File: config.mk
export PLATFORM = ihp-sg13g2
export DESIGN_NAME = vram_line_fetch
export DESIGN_NICKNAME = d
export VERILOG_FILES = /design/src/rtl/vram_pkg.sv /design/src/rtl/sync_fifo.sv /design/src/rtl/vram_line_fetch.sv
export SDC_FILE = /design/constraint.sdc
export NUM_CORES = 1
export LEC_CHECK = 0
export ABC_AREA = 0
export ABC_CLOCK_PERIOD_IN_PS = 1900
export BUFFER_PORTS_ARGS = -buffer_cell sg13g2_buf_2
export CORE_MARGIN = 18
export CORE_UTILIZATION = 50
export DETAILED_ROUTE_END_ITERATION = 8
export PLACE_DENSITY = 0.7
export REMOVE_ABC_BUFFERS = 1
export SYNTH_ARGS = -nofsm -noshare
export SYNTH_HDL_FRONTEND = slang
export SYNTH_SLANG_ARGS = --single-unit
File: constraint.sdc
create_clock -name clk -period 1.9 [get_ports clk]
set_input_delay 0.38 -clock clk [delete_from_list [all_inputs] [get_ports clk]]
set_output_delay 0.38 -clock clk [all_outputs]
set_load 0.05 [all_outputs]
File: src/rtl/vram_pkg.sv
// vram_pkg: shared VRAM widths and the line-fetch FSM state type
package vram_pkg;
  localparam int VRAM_ADDR_W = 15;
  localparam int VRAM_DATA_W = 32;
  typedef enum logic [1:0] {IDLE, FETCH, DRAIN, ABORT} fetch_state_e;
endpackage

File: src/rtl/sync_fifo.sv
// sync_fifo: power-of-two FIFO with registered head word and synchronous flush
module sync_fifo #(
  parameter int WIDTH = 32,
  parameter int DEPTH = 8
) (
  input  logic                     clk,
  input  logic                     rst_n,
  input  logic                     push,
  input  logic                     pop,
  input  logic                     flush,
  input  logic [WIDTH-1:0]         din,
  output logic [WIDTH-1:0]         dout,
  output logic [$clog2(DEPTH):0]   count
);
  localparam int AW = $clog2(DEPTH);
  localparam int CW = AW + 1;
  logic [WIDTH-1:0] mem [DEPTH];
  logic [AW-1:0] wr_ptr, rd_ptr;
  logic do_pop, head_from_din;
  assign do_pop = pop && count != '0;
  // A push into an empty (or just-emptied) FIFO becomes the head directly
  assign head_from_din = push && (count == '0 || (count == CW'(1) && do_pop));
  always_ff @(posedge clk or negedge rst_n)
    if (!rst_n) begin
      wr_ptr <= '0;
      rd_ptr <= '0;
      count  <= '0;
      dout   <= '0;
    end else if (flush) begin
      wr_ptr <= '0;
      rd_ptr <= '0;
      count  <= '0;
    end else begin
      if (push) wr_ptr <= wr_ptr + 1'b1;
      if (do_pop) rd_ptr <= rd_ptr + 1'b1;
      count <= count + CW'(push) - CW'(do_pop);
      dout  <= head_from_din ? din : do_pop ? mem[rd_ptr + 1'b1] : dout;
    end
  always_ff @(posedge clk)
    if (push && !flush) mem[wr_ptr] <= din;
endmodule

File: src/rtl/vram_line_fetch.sv
// vram_line_fetch: burst reader of consecutive VRAM words into a valid/ready stream
module vram_line_fetch
  import vram_pkg::*;
#(
  parameter int FIFO_DEPTH = 8
) (
  input  logic                   clk,
  input  logic                   rst_n,
  input  logic                   start,
  input  logic [VRAM_ADDR_W-1:0] base_addr,
  input  logic [7:0]             word_count,
  input  logic                   abort,
  output logic                   busy,
  output logic                   done,
  output logic [VRAM_ADDR_W-1:0] vram_addr,
  output logic                   vram_strobe,
  input  logic                   vram_ack,
  input  logic [VRAM_DATA_W-1:0] vram_rddata,
  output logic [VRAM_DATA_W-1:0] out_data,
  output logic                   out_valid,
  input  logic                   out_ready
);
  localparam int CW = $clog2(FIFO_DEPTH) + 1;
  fetch_state_e state, state_next;
  logic [VRAM_ADDR_W-1:0] addr_next;
  logic [8:0] remaining, remaining_next;
  logic [CW-1:0] count, count_next;
  logic strobe_q, go, push, pop, flush, last_pop;
  assign go = state == IDLE && start;
  // Acks are only honoured when a request was actually on the bus last cycle
  assign push = vram_ack && strobe_q && state == FETCH && !abort;
  assign pop = out_valid && out_ready;
  assign flush = abort && (state == FETCH || state == DRAIN);
  assign last_pop = state == DRAIN && pop && count == CW'(1) && !abort;
  assign count_next = flush ? '0 : count + CW'(push) - CW'(pop);
  assign remaining_next = go ? {word_count == 8'd0, word_count} : push ? remaining - 9'd1 : remaining;
  assign addr_next = go ? base_addr : push ? vram_addr + 1'b1 : vram_addr;
  assign out_valid = count != '0;
  assign busy = state != IDLE;
  always_comb
    state_next = go ? FETCH :
                 flush ? ABORT :
                 (state == FETCH && push && remaining == 9'd1) ? DRAIN :
                 (last_pop || state == ABORT) ? IDLE : state;
  always_ff @(posedge clk or negedge rst_n)
    if (!rst_n) state <= IDLE;
    else state <= state_next;
  always_ff @(posedge clk or negedge rst_n)
    if (!rst_n) begin
      vram_addr   <= '0;
      remaining   <= '0;
      vram_strobe <= 1'b0;
      strobe_q    <= 1'b0;
      done        <= 1'b0;
    end else begin
      vram_addr   <= addr_next;
      remaining   <= remaining_next;
      vram_strobe <= state_next == FETCH && remaining_next != 9'd0 && count_next < CW'(FIFO_DEPTH);
      strobe_q    <= vram_strobe;
      done        <= last_pop;
    end
  sync_fifo #(.WIDTH(VRAM_DATA_W), .DEPTH(FIFO_DEPTH)) u_fifo (
    .clk   (clk),
    .rst_n (rst_n),
    .push  (push),
    .pop   (pop),
    .flush (flush),
    .din   (vram_rddata),
    .dout  (out_data),
    .count (count)
  );
endmodule

==> results of run 1 <==
==> worst max-delay path, cell delays in order (launching register included) <==
cell	delay, ns
dfrbpq_1	0.24
nand2b_1	0.11
buf_1	0.14
or2_1	0.25
nor2_1	0.07
o21ai_1	0.16
buf_8	0.14
buf_1	0.18
mux2_1	0.20
==> layout make-up <==
class,instances,area share (%)
Clock buffer,57,7.07
Multi-Input combinational cell,641,32.2
Timing Repair Buffer,263,7.45
Inverter,23,0.370
Sequential cell,327,47.4
Clock inverter,1,0.0161
Tie cell,256,5.49
==> logic make-up after synthesis <==
family	synth area share, %
other	0.0256
xor gates and xnor gates	0.768
muxes	30.2
AOI/OAI and AO/OA	2.55
DFF	56.5
and+or+nand+nor	4.99
buffers and inverters	4.99
==> registers in the layout, summed over array words and instances (netlist names) <==
| signal | flops |
|---|---|
| vram_addr | 15 |
| u_fifo.rd_ptr | 3 |
| u_fifo.mem | 256 |
| strobe_q | 1 |
| done | 1 |
| state | 2 |
| u_fifo.wr_ptr | 3 |
| vram_strobe | 1 |
| remaining | 9 |
| u_fifo.dout | 32 |
| u_fifo.count | 4 |
==> cells in the mapped netlist (5+ instances only) <==
master / instances / area (µm²)
buf_2: 20 / 181
o21ai_1: 23 / 209
nand2_1: 23 / 167
nor3_1: 9 / 81.6
nor2b_1: 10 / 90.7
xnor2_1: 10 / 145
nand3_1: 14 / 127
nand3b_1: 5 / 63.5
and2_1: 9 / 81.6
a221oi_1: 5 / 72.6
nand4_1: 8 / 87.1
buf_4: 6 / 87.1
nor2_1: 30 / 218
dfrbpq_1: 327 / 16000
nand2b_1: 9 / 81.6
a21oi_1: 23 / 209
xor2_1: 5 / 72.6
mux2_1: 345 / 6260
buf_1: 63 / 457
nor4_1: 10 / 109
buf_8: 22 / 519
mux4_1: 60 / 2290
a22oi_1: 18 / 195
inv_1: 23 / 125
==> per-layer routing <==
metal | GRT usage (%) | up-vias
Metal1 | - | 4994
Metal2 | 19.4 | 4275
Metal3 | 14.2 | 65
Metal4 | 0 | 0
Metal5 | 0 | -
==> timing repair <==
| action | CTS | global route |
|---|---|---|
| endpoints found under the hold margin | 0 | 0 |
| hold buffers | 0 | 0 |
| endpoints found under the setup margin | 0 | 23 |
| setup buffers | 0 | 1 |
==> stage by stage <==
step	setup TNS (ns)	cells	power (mW)
6_report	0	1568	22.2
3_3_place_gp	-3.16	1509	16.2
5_1_grt	0	1568	22.8
2_1_floorplan	-235.38	1247	15.5
4_1_cts	0	1567	22.2
3_5_place_dp	-5.72	1509	16.2
==> worst max-delay path by stage <==
stage                            startpoint                           to  slack (ns)  depth (start not counted)
2_1_floorplan  u_fifo.rd_ptr[1]$_DFFE_PN0P_  u_fifo.dout[10]$_DFFE_PN0P_       -1.61                          5
3_3_place_gp                          abort  u_fifo.mem[6][12]$_DFFE_PP_       -0.12                          7
3_5_place_dp                          abort  u_fifo.mem[6][15]$_DFFE_PP_       -0.21                          7
4_1_cts                  state[0]$_DFF_PN0_  u_fifo.mem[6][15]$_DFFE_PP_        0.07                          6
5_1_grt                  state[0]$_DFF_PN0_  u_fifo.mem[2][15]$_DFFE_PP_        0.20                          7
6_report                 state[1]$_DFF_PN0_  u_fifo.dout[28]$_DFFE_PN0P_        0.31                          8
==> power by group through the flow <==
stage / Combinational, mW / Sequential (mW) / Clock (mW)
finish: 4.88 / 11.3 / 6.01
global route: 5.19 / 11.4 / 6.29
CTS: 4.90 / 11.3 / 6.06
detailed placement: 4.88 / 11.4 / 0
global placement: 4.85 / 11.3 / 0
floorplan: 3.60 / 11.9 / 0
==> flow_summary.yaml, run 1 <==
finish:
  areaGrowthSynthToFinish_pct: 19.3
  antenna-diode-count: 0
  mostFrequentLayoutCells: "mux2_1 (345), dfrbpq_1 (327), tiehi (256)"
  seq_area_um2: 16000
  final_nets: 1623
  n_fill_cell: 2611
  mostFrequentLayoutCell: "mux2_1"
  multi_input_area_um2: 10900
  final_util_pct: 60.7
  layout-drive-gt1-share_pct: 14.9
  design_area_um2: 33800
timing:
  fin_crit_sh_pct: 83.9
  drv_fanout: 0
  fin_hold_ws_ns: 0.218
  hold_viol_final: 0
  worst_pin_slew_ns: 0.413
  finalClockSkew_ns: 0.00593
  fmax_ghz: 0.627
  setup_viol: 0
  rsz0062_at_grt: "false"
  setup_ws_ns: 0.306
  slew_violations: 0
  slew_headroom_pct: 83.5
  fin_crit_ns: 1.59
pwr:
  power.leakage_nw: 1610
  combPwrFrac_pct: 22.0
  swShare_pct: 21.0
  vdd_drop_max_uv: 12200
  power_frac_clock_pct: 27.1
  internal_power_mw: 17.5
  seq_power_share_pct: 50.9
  switchingPower_mw: 4.65
  power_per_cell_area_nw_per_um2: 655
hold_path:
  min_to: "strobe_q$_DFF_PN0_"
  hold_start: "vram_strobe$_DFF_PN0_"
  hold_path.class: "flip-flop to flip-flop"
  hold_depth: 0
yosys:
  synth_cell_types: 34
  synth_area_um2: 28300
  synthFlopType: "dfrbpq_1"
  synth_warnings: 1
  syn_area_per_cell_um2: 25.7
  ys_seq_elements: 327
  seq_area_frac_synth_pct: 56.5
  syn_inst: 1104
global_routing:
  track_usage_pct: 8.27
  grt_pass1_vias: 10400
  antenna_found_initial: 0
  grt_max_degree: 9
  grt-ovfl-total: 0
  grt_first_pass_wirelength_um: 74600
place:
  port_buffers: 111
  post_dp_cell_area_um2: 31400
  dpl.hpwl_um: 35900
  place.gp.congestion: 0.517
  dp_slack_ns: -0.207
clock_network:
  ctsResizeCount: 0
  ctsHtreeMaxLevel: 3
  clockBufferDepth: 3
  clk_pin_slew_ns: 0.03
  ctsRootBufferMaster: "buf_8"
  clk_latency_ns: 0.32
  clock_sinks: 327
  cts_buffers: 50
  cts_tree: "built"
die:
  core_um2: 55700
  rows: 62
  die-area_um2: 75100
  nWellTaps: 0
  start_util_pct: 50.9
  ios: 112
  die-height_um: 274
  die_x_um: 274
critical_path:
  crit_fanout: 8
  reg2reg_depth: 8
  rr_startpoint: "state[1]$_DFF_PN0_"
  crit_arrival_ns: 1.79
  reg2reg_to: "u_fifo.dout[28]$_DFFE_PN0P_"
  ff2ff_setup_slack_ns: 0.31
  worstPathRequired_ns: 2.10
  endpoint_kind: "flip-flop"
  critPathLaunchType: "flip-flop"
  critPathKind: "flip-flop to flip-flop"
detailed_routing:
  first_pass_iters: 5
  drtAntennaViolNets: 0
  wl_metal2_um: 24800
  vias_per_cell: 5.95
  drtIter0Drc: 374
  wl_metal4_um: 312
  vias: 9334
  post_drt_wl_per_cell_um: 30.7
  routed_wl_um: 48100
  highest_layer: "Metal4"
  post-route-drc-count: 0
  metal3_length_um: 23000
outcome:
  status: "finished, final reports clean"
flow_run:
  drv_cap: 0
(Power assumes the default switching activity.)
==> inputs of run 2 (changes only) <==
--- a/config.mk
+++ b/config.mk
@@ -5,13 +5,13 @@
 export SDC_FILE = /design/constraint.sdc
 export NUM_CORES = 1
 export LEC_CHECK = 0
-export ABC_AREA = 0
-export ABC_CLOCK_PERIOD_IN_PS = 1900
+export ABC_AREA = 1
+export ABC_CLOCK_PERIOD_IN_PS = 1650
 export BUFFER_PORTS_ARGS = -buffer_cell sg13g2_buf_2
 export CORE_MARGIN = 18
 export CORE_UTILIZATION = 50
 export DETAILED_ROUTE_END_ITERATION = 8
-export PLACE_DENSITY = 0.7
+export PLACE_DENSITY = 0.71
 export REMOVE_ABC_BUFFERS = 1
 export SYNTH_ARGS = -nofsm -noshare
 export SYNTH_HDL_FRONTEND = slang
==> constraint.sdc (replaced) <==
create_clock -name clk -period 1.65 [get_ports clk]
set_input_delay 0.33 -clock clk [delete_from_list [all_inputs] [get_ports clk]]
set_output_delay 0.33 -clock clk [all_outputs]
set_load 0.05 [all_outputs]
==> run 2 against run 1 <==
Net effect:
- clock-buffer cell count unchanged
- die area down 6.0%
- combinational power increased by 24%
- via count increased by 34%
- clock skew rose by 0.0022 ns
- sequential cell count is the same
- critical path depth grew 2
- area after synthesis down 6.9%
- synthesized cell count up 40%
- global-route usage up 1.6 points
- power grew 20%
- largest cell class unchanged
==> flow_summary.yaml, run 2 <==
critical_path:
  critPathLaunchType: "flip-flop"
  cpMostUsedCell: "nor3_2"
  rr_startpoint: "vram_addr[2]$_DFFE_PN0P_"
  reg2reg_to: "vram_addr[14]$_DFFE_PN0P_"
  ff2ff_setup_slack_ns: 0.16
  worstPathRequired_ns: 1.84
  crit_arrival_ns: 1.68
  critPathKind: "flip-flop to flip-flop"
  crit_family: "simple AND/OR/NAND/NOR gates"
  crit_slowest_cell: "nand4_1"
  crit_fanout: 3
  path_cells: "inv_1 -> nor3_2 -> nand4_1 -> nor3_2 -> nand3_1 -> nor3_2 -> nand2_2 -> nand2_2 -> nand3_1 -> nand2_1"
  cp_slowest_stage_delay_ns: 0.23
  endpoint_kind: "flip-flop"
  crit_buf_inv: 1
  reg2reg_depth: 10
clock_network:
  cts_tree: "built"
  ctsRootBufferMaster: "buf_8"
  ctsHtreeMaxLevel: 3
  clock_sinks: 327
  clk_latency_ns: 0.32
  clk_pin_slew_ns: 0.03
  cts_buffers: 50
  clockBufferDepth: 3
timing:
  finalClockSkew_ns: 0.00815
  slew_headroom_pct: 81.3
  tns_ns: 0
  fin_crit_sh_pct: 90.2
  setup_viol: 0
  slew_violations: 0
  rsz0062_at_grt: "false"
  fin_crit_ns: 1.49
  fmax_ghz: 0.672
  hold_viol_final: 0
  drv_fanout: 0
  worst_pin_slew_ns: 0.468
global_routing:
  grt_max_degree: 9
  grt_first_pass_wirelength_um: 83900
  antenna_found_initial: 0
  grt_pass1_vias: 12500
  track_usage_pct: 9.88
  grt-ovfl-total: 0
outcome:
  status: "finished, final reports clean"
pwr:
  power_per_cell_area_nw_per_um2: 791
  vdd_drop_max_uv: 16400
  power.leakage_nw: 1370
place:
  place.gp.congestion: 0.473
  port_buffers: 111
  dpl.hpwl_um: 40900
  post_dp_cell_area_um2: 31100
yosys:
  synth_common_cells: "dfrbpq_1 (327), nand2_1 (273), o21ai_1 (246)"
  seq_area_frac_synth_pct: 60.7
  yosysTopAreaCell: "dfrbpq_1"
  synthSimpleGateAreaFrac_pct: 14.9
  synth.mux.area_fraction_pct: 0
  yosysTopAreaCellShare_pct: 60.7
  syn_inst: 1551
  ys_seq_elements: 327
  synth_area_um2: 26400
  syn_area_per_cell_um2: 17.0
  synth_compound_area_share_pct: 18.2
  synth_most_common_cell: "dfrbpq_1"
  synth_top_cells_by_area: "dfrbpq_1 (61%), o21ai_1 (8.5%), nand2_1 (7.5%), a22oi_1 (7.2%), nand3_1 (4.1%)"
  synth_cell_types: 25
  synth_warnings: 1
  synth_xor_area_share_pct: 0.715
  synth_comb_area_leader: "compound AO/OA/AOI/OAI gates"
  synthFlopType: "dfrbpq_1"
finish:
  largest_reg_flops: 256
  mostFrequentLayoutCells: "dfrbpq_1 (327), nand2_1 (273), tiehi (256)"
  antenna-diode-count: 0
  mostFrequentLayoutCell: "dfrbpq_1"
  final_util_pct: 64.3
  largest-register: "u_fifo.mem"
  top_regs: "u_fifo.mem: 256 flops, u_fifo.dout: 32 flops, vram_addr: 15 flops"
  areaGrowthSynthToFinish_pct: 26.8
  final_nets: 2154
  layout-drive-gt1-share_pct: 14.5
  design_area_um2: 33500
detailed_routing:
  drtAntennaViolNets: 0
  routed_wl_um: 54400
  vias: 12500
  post_drt_wl_per_cell_um: 25.9
  wl_metal2_um: 27900
  first_pass_iters: 5
  wl_metal4_um: 1410
  metal3_length_um: 25100
  post-route-drc-count: 0
  vias_per_cell: 5.94
  drtIter0Drc: 614
hold_path:
  hold_start: "base_addr[0]"
  min_to: "vram_addr[0]$_DFFE_PN0P_"
  hold_path.class: "primary input to flip-flop"
  hold_depth: 3
flow_run:
  drv_cap: 0
die:
  die-height_um: 266
  ios: 112
  rows: 60
  die_x_um: 266
  core_um2: 52000
  die-area_um2: 70600
  start_util_pct: 50.7
  nWellTaps: 0
[run 2: routing by layer]
layer | track usage [%] | up-vias | share of wire [%]
Metal5 | 0 | - | 0.0018
Metal4 | 0 | 2 | 2.6
Metal3 | 16.3 | 275 | 46
Metal2 | 24.0 | 5732 | 51
Metal1 | - | 6465 | -
[run 2: kinds of logic after synthesis]
logic type	Yosys count
compound gates	494
simple gates	493
flops	327
buf+inv	223
xor+xnor	13
other cells	1
[run 2: how the worst max path moves through the flow]
| stage | end | cells past startpoint | startpoint | slack [ns] |
|---|---|---|---|---|
| 6_report | vram_addr[14]$_DFFE_PN0P_ | 10 | vram_addr[2]$_DFFE_PN0P_ | 0.16 |
| 4_1_cts | u_fifo.mem[2][1]$_DFFE_PP_ | 9 | state[1]$_DFF_PN0_ | 0.10 |
| 3_5_place_dp | u_fifo.mem[2][22]$_DFFE_PP_ | 10 | abort | -0.05 |
| 5_1_grt | u_fifo.dout[13]$_DFFE_PN0P_ | 8 | u_fifo.rd_ptr[1]$_DFFE_PN0P_ | 0.01 |
| 3_3_place_gp | u_fifo.mem[2][12]$_DFFE_PP_ | 10 | abort | 0.04 |
| 2_1_floorplan | u_fifo.mem[2][0]$_DFFE_PP_ | 7 | abort | -1.07 |
[run 2: cell type report]
cell class | count | area [µm²]
Fill cell | 2579 | 18600
Clock buffer | 57 | 2390
Sequential cell | 327 | 16000
Multi-Input combinational cell | 1000 | 8910
Timing Repair Buffer | 347 | 3680
Inverter | 111 | 606
Tie cell | 256 | 1860
Clock inverter | 1 | 5.44
[run 2: worst reg2reg max path: cells and delay by family (launching register included)]
kind,cells,stage delay (ns)
flops,1,0.20
simple gates,9,1.09
buf+inv,1,0.08
[run 2: stage by stage]
step	total power, mW	cells	setup slack (ns)	hold slack [ns]
floorplan	17.0	1694	-1.07	0.266
global placement	19.4	2039	0.0424	0.202
detailed placement	19.6	2039	-0.0531	0.199
CTS	26.5	2097	0.100	0.169
global route	27.5	2099	0.0114	0.171
finish	26.5	2099	0.162	0.195
[run 2: repair_timing]
action,CTS,global route
resized for setup,0,2
endpoints found under the setup margin,0,39
hold buffers,0,0
setup buffers,0,2
[run 2: report_power, final]
group          switching (mW)  internal [mW]  total, mW
Combinational            3.91           2.12       6.03
Sequential              0.600           12.9       13.5
Clock                    2.35           4.60       6.95
==> inputs of run 3 (changes only) <==
--- a/config.mk
+++ b/config.mk
@@ -6,12 +6,12 @@
 export NUM_CORES = 1
 export LEC_CHECK = 0
 export ABC_AREA = 1
-export ABC_CLOCK_PERIOD_IN_PS = 1650
+export ABC_CLOCK_PERIOD_IN_PS = 1200
 export BUFFER_PORTS_ARGS = -buffer_cell sg13g2_buf_2
 export CORE_MARGIN = 18
 export CORE_UTILIZATION = 50
 export DETAILED_ROUTE_END_ITERATION = 8
-export PLACE_DENSITY = 0.71
+export PLACE_DENSITY = 0.74
 export REMOVE_ABC_BUFFERS = 1
 export SYNTH_ARGS = -nofsm -noshare
 export SYNTH_HDL_FRONTEND = slang
==> constraint.sdc (replaced) <==
create_clock -name clk -period 1.2 [get_ports clk]
set_input_delay 0.24 -clock clk [delete_from_list [all_inputs] [get_ports clk]]
set_output_delay 0.24 -clock clk [all_outputs]
set_load 0.05 [all_outputs]
==> run 3 against run 2 <==
Net effect:
- the run now ends with negative setup slack unresolved
- final cell count up 3.0%
- via count rose by 4.1%
- non-clock buffer count up 62
- clock skew hardly changed
- fmax is 9.2% higher
- sequential cell count stayed put
==> flow_summary.yaml, run 3 (synthesis results as in run 2) <==
outcome:
  status: "finished, violations left"
  violations: "negative setup slack"
global_routing:
  antenna_found_initial: 0
  grt-ovfl-total: 0
  track_usage_pct: 10.5
  grt_pass1_vias: 13400
  grt_max_degree: 9
  grt_first_pass_wirelength_um: 89700
critical_path:
  crit_slowest_cell: "dfrbpq_1"
  endpoint_kind: "flip-flop"
  crit_fanout: 8
  crit_arrival_ns: 1.55
  worstPathRequired_ns: 1.39
  critPathLaunchType: "flip-flop"
  cp_slowest_stage_delay_ns: 0.17
  path_cells: "nand3_1 -> nor2_2 -> inv_2 -> buf_1 -> nor2_2 -> buf_1 -> nand2_2 -> buf_2 -> buf_8 -> o21ai_1"
  critPathKind: "flip-flop to flip-flop"
die:
  start_util_pct: 50.7
  nWellTaps: 0
  core_um2: 52000
  die-area_um2: 70600
  die-height_um: 266
  rows: 60
  ios: 112
  die_x_um: 266
detailed_routing:
  vias: 13000
  drtIter0Drc: 753
  post_drt_wl_per_cell_um: 26.5
  routed_wl_um: 57300
  vias_per_cell: 6.01
  post-route-drc-count: 0
  drtAntennaViolNets: 0
  first_pass_iters: 5
finish:
  top_regs: "u_fifo.mem: 256 flops, u_fifo.dout: 32 flops, vram_addr: 15 flops"
  mostFrequentLayoutCells: "dfrbpq_1 (327), tiehi (256), nand2_1 (246), o21ai_1 (246), a22oi_1 (174)"
  largest-register: "u_fifo.mem"
  layout-drive-gt1-share_pct: 18.9
  mostFrequentLayoutCell: "dfrbpq_1"
  final_nets: 2216
  n_fill_cell: 2361
  seq_area_um2: 16000
  final_util_pct: 67.6
  largest_reg_flops: 256
  antenna-diode-count: 0
  multi_input_area_um2: 9110
  areaGrowthSynthToFinish_pct: 33.2
pwr:
  power.leakage_nw: 1330
  vdd_drop_max_uv: 33600
  power_per_cell_area_nw_per_um2: 1060
clock_network:
  clock_sinks: 327
  holdBufCountCts: 0
  clockBufferDepth: 3
  clk_pin_slew_ns: 0.03
  cts_buffers: 50
  ctsRootBufferMaster: "buf_8"
  cts_tree: "built"
  clk_latency_ns: 0.32
  ctsHtreeMaxLevel: 3
timing:
  tns_ns: -22.54
  setup_viol: 288
  fin_crit_sh_pct: 114
  drv_fanout: 0
  fmax_ghz: 0.734
  hold_viol_final: 0
  setup_ws_ns: -0.162
  fin_hold_ws_ns: 0.115
  slew_headroom_pct: 90.4
  slew_violations: 0
  rsz0062_at_grt: "true"
  finalClockSkew_ns: 0.00766
  worst_pin_slew_ns: 0.241
  fin_crit_ns: 1.36
place:
  place.gp.congestion: 0.483
  dp_slack_ns: -0.419
  port_buffers: 111
  dpl.hpwl_um: 41500
flow_run:
  drv_cap: 0
hold_path:
  hold_path.class: "primary input to flip-flop"
run 3: changes by cell type in the layout (fill, tap and decap cells not counted), moves of 5 or more:
cell and delta:
a21oi_1 -12, a21oi_2 +12, buf_1 +9, buf_16 +9
buf_2 +5, buf_4 -6, buf_8 +45, inv_1 -5
nand2_1 -27, nand2_2 +27
run 3: final cells by class:
| class | count | area share (%) |
|---|---|---|
| tie | 256 | 5.28 |
| multi-input combinational | 1000 | 25.9 |
| clock buffer | 57 | 6.79 |
| timing repair buffer | 409 | 14.7 |
| sequential | 327 | 45.5 |
| clock inverter | 1 | 0.0155 |
| inverter | 111 | 1.76 |
run 3: path summary, 6_finish.rpt:
kind,cells past startpoint,start,slack [ns],to
worst max-delay path,10,strobe_q$_DFF_PN0_,-0.16,u_fifo.mem[0][28]$_DFFE_PP_
worst min-delay path,3,base_addr[1],0.12,vram_addr[1]$_DFFE_PN0P_
worst max register to register,10,strobe_q$_DFF_PN0_,-0.16,u_fifo.mem[0][28]$_DFFE_PP_
worst min register to register,0,vram_strobe$_DFF_PN0_,0.22,strobe_q$_DFF_PN0_
max in group asynchronous,3,rst_n,0.61,u_fifo.wr_ptr[1]$_DFFE_PN0P_
min in group asynchronous,2,rst_n,0.22,vram_addr[6]$_DFFE_PN0P_
run 3: stage by stage:
stage                     std cells  area (µm²)  power, mW
after floorplan                1694       27400       23.4
after global placement         2080       31700       27.1
after detailed placement       2080       31700       27.4
after CTS                      2153       35000       37.2
after global routing           2161       35200       38.7
final                          2161       35200       37.3
run 3: repair_timing:
item	CTS	global route
gates resized for setup	100	24
setup buffers	18	8
endpoints found under the setup margin	309	319
gates cloned	0	0
pin swaps	13	7
run 3: routing by layer:
layer / wire [µm] / GRT usage, %
Metal2: 29800 / 26.0
Metal3: 25000 / 16.6
Metal4: 2470 / 0.274
Metal5: 0 / 0
run 3: worst max-delay path, delay by kind of cell (launching register included):
kind            cells  cell delay [ns]
compound gates      1             0.10
simple gates        4             0.45
buf+inv             5             0.53
flops               1             0.17
run 3: where the power goes:
group          switching, mW  internal, mW  total, mW
registers              0.792          17.7       18.5
clock network           3.23          6.33       9.56
logic                   5.62          3.60       9.23
total                   9.64          27.7       37.3
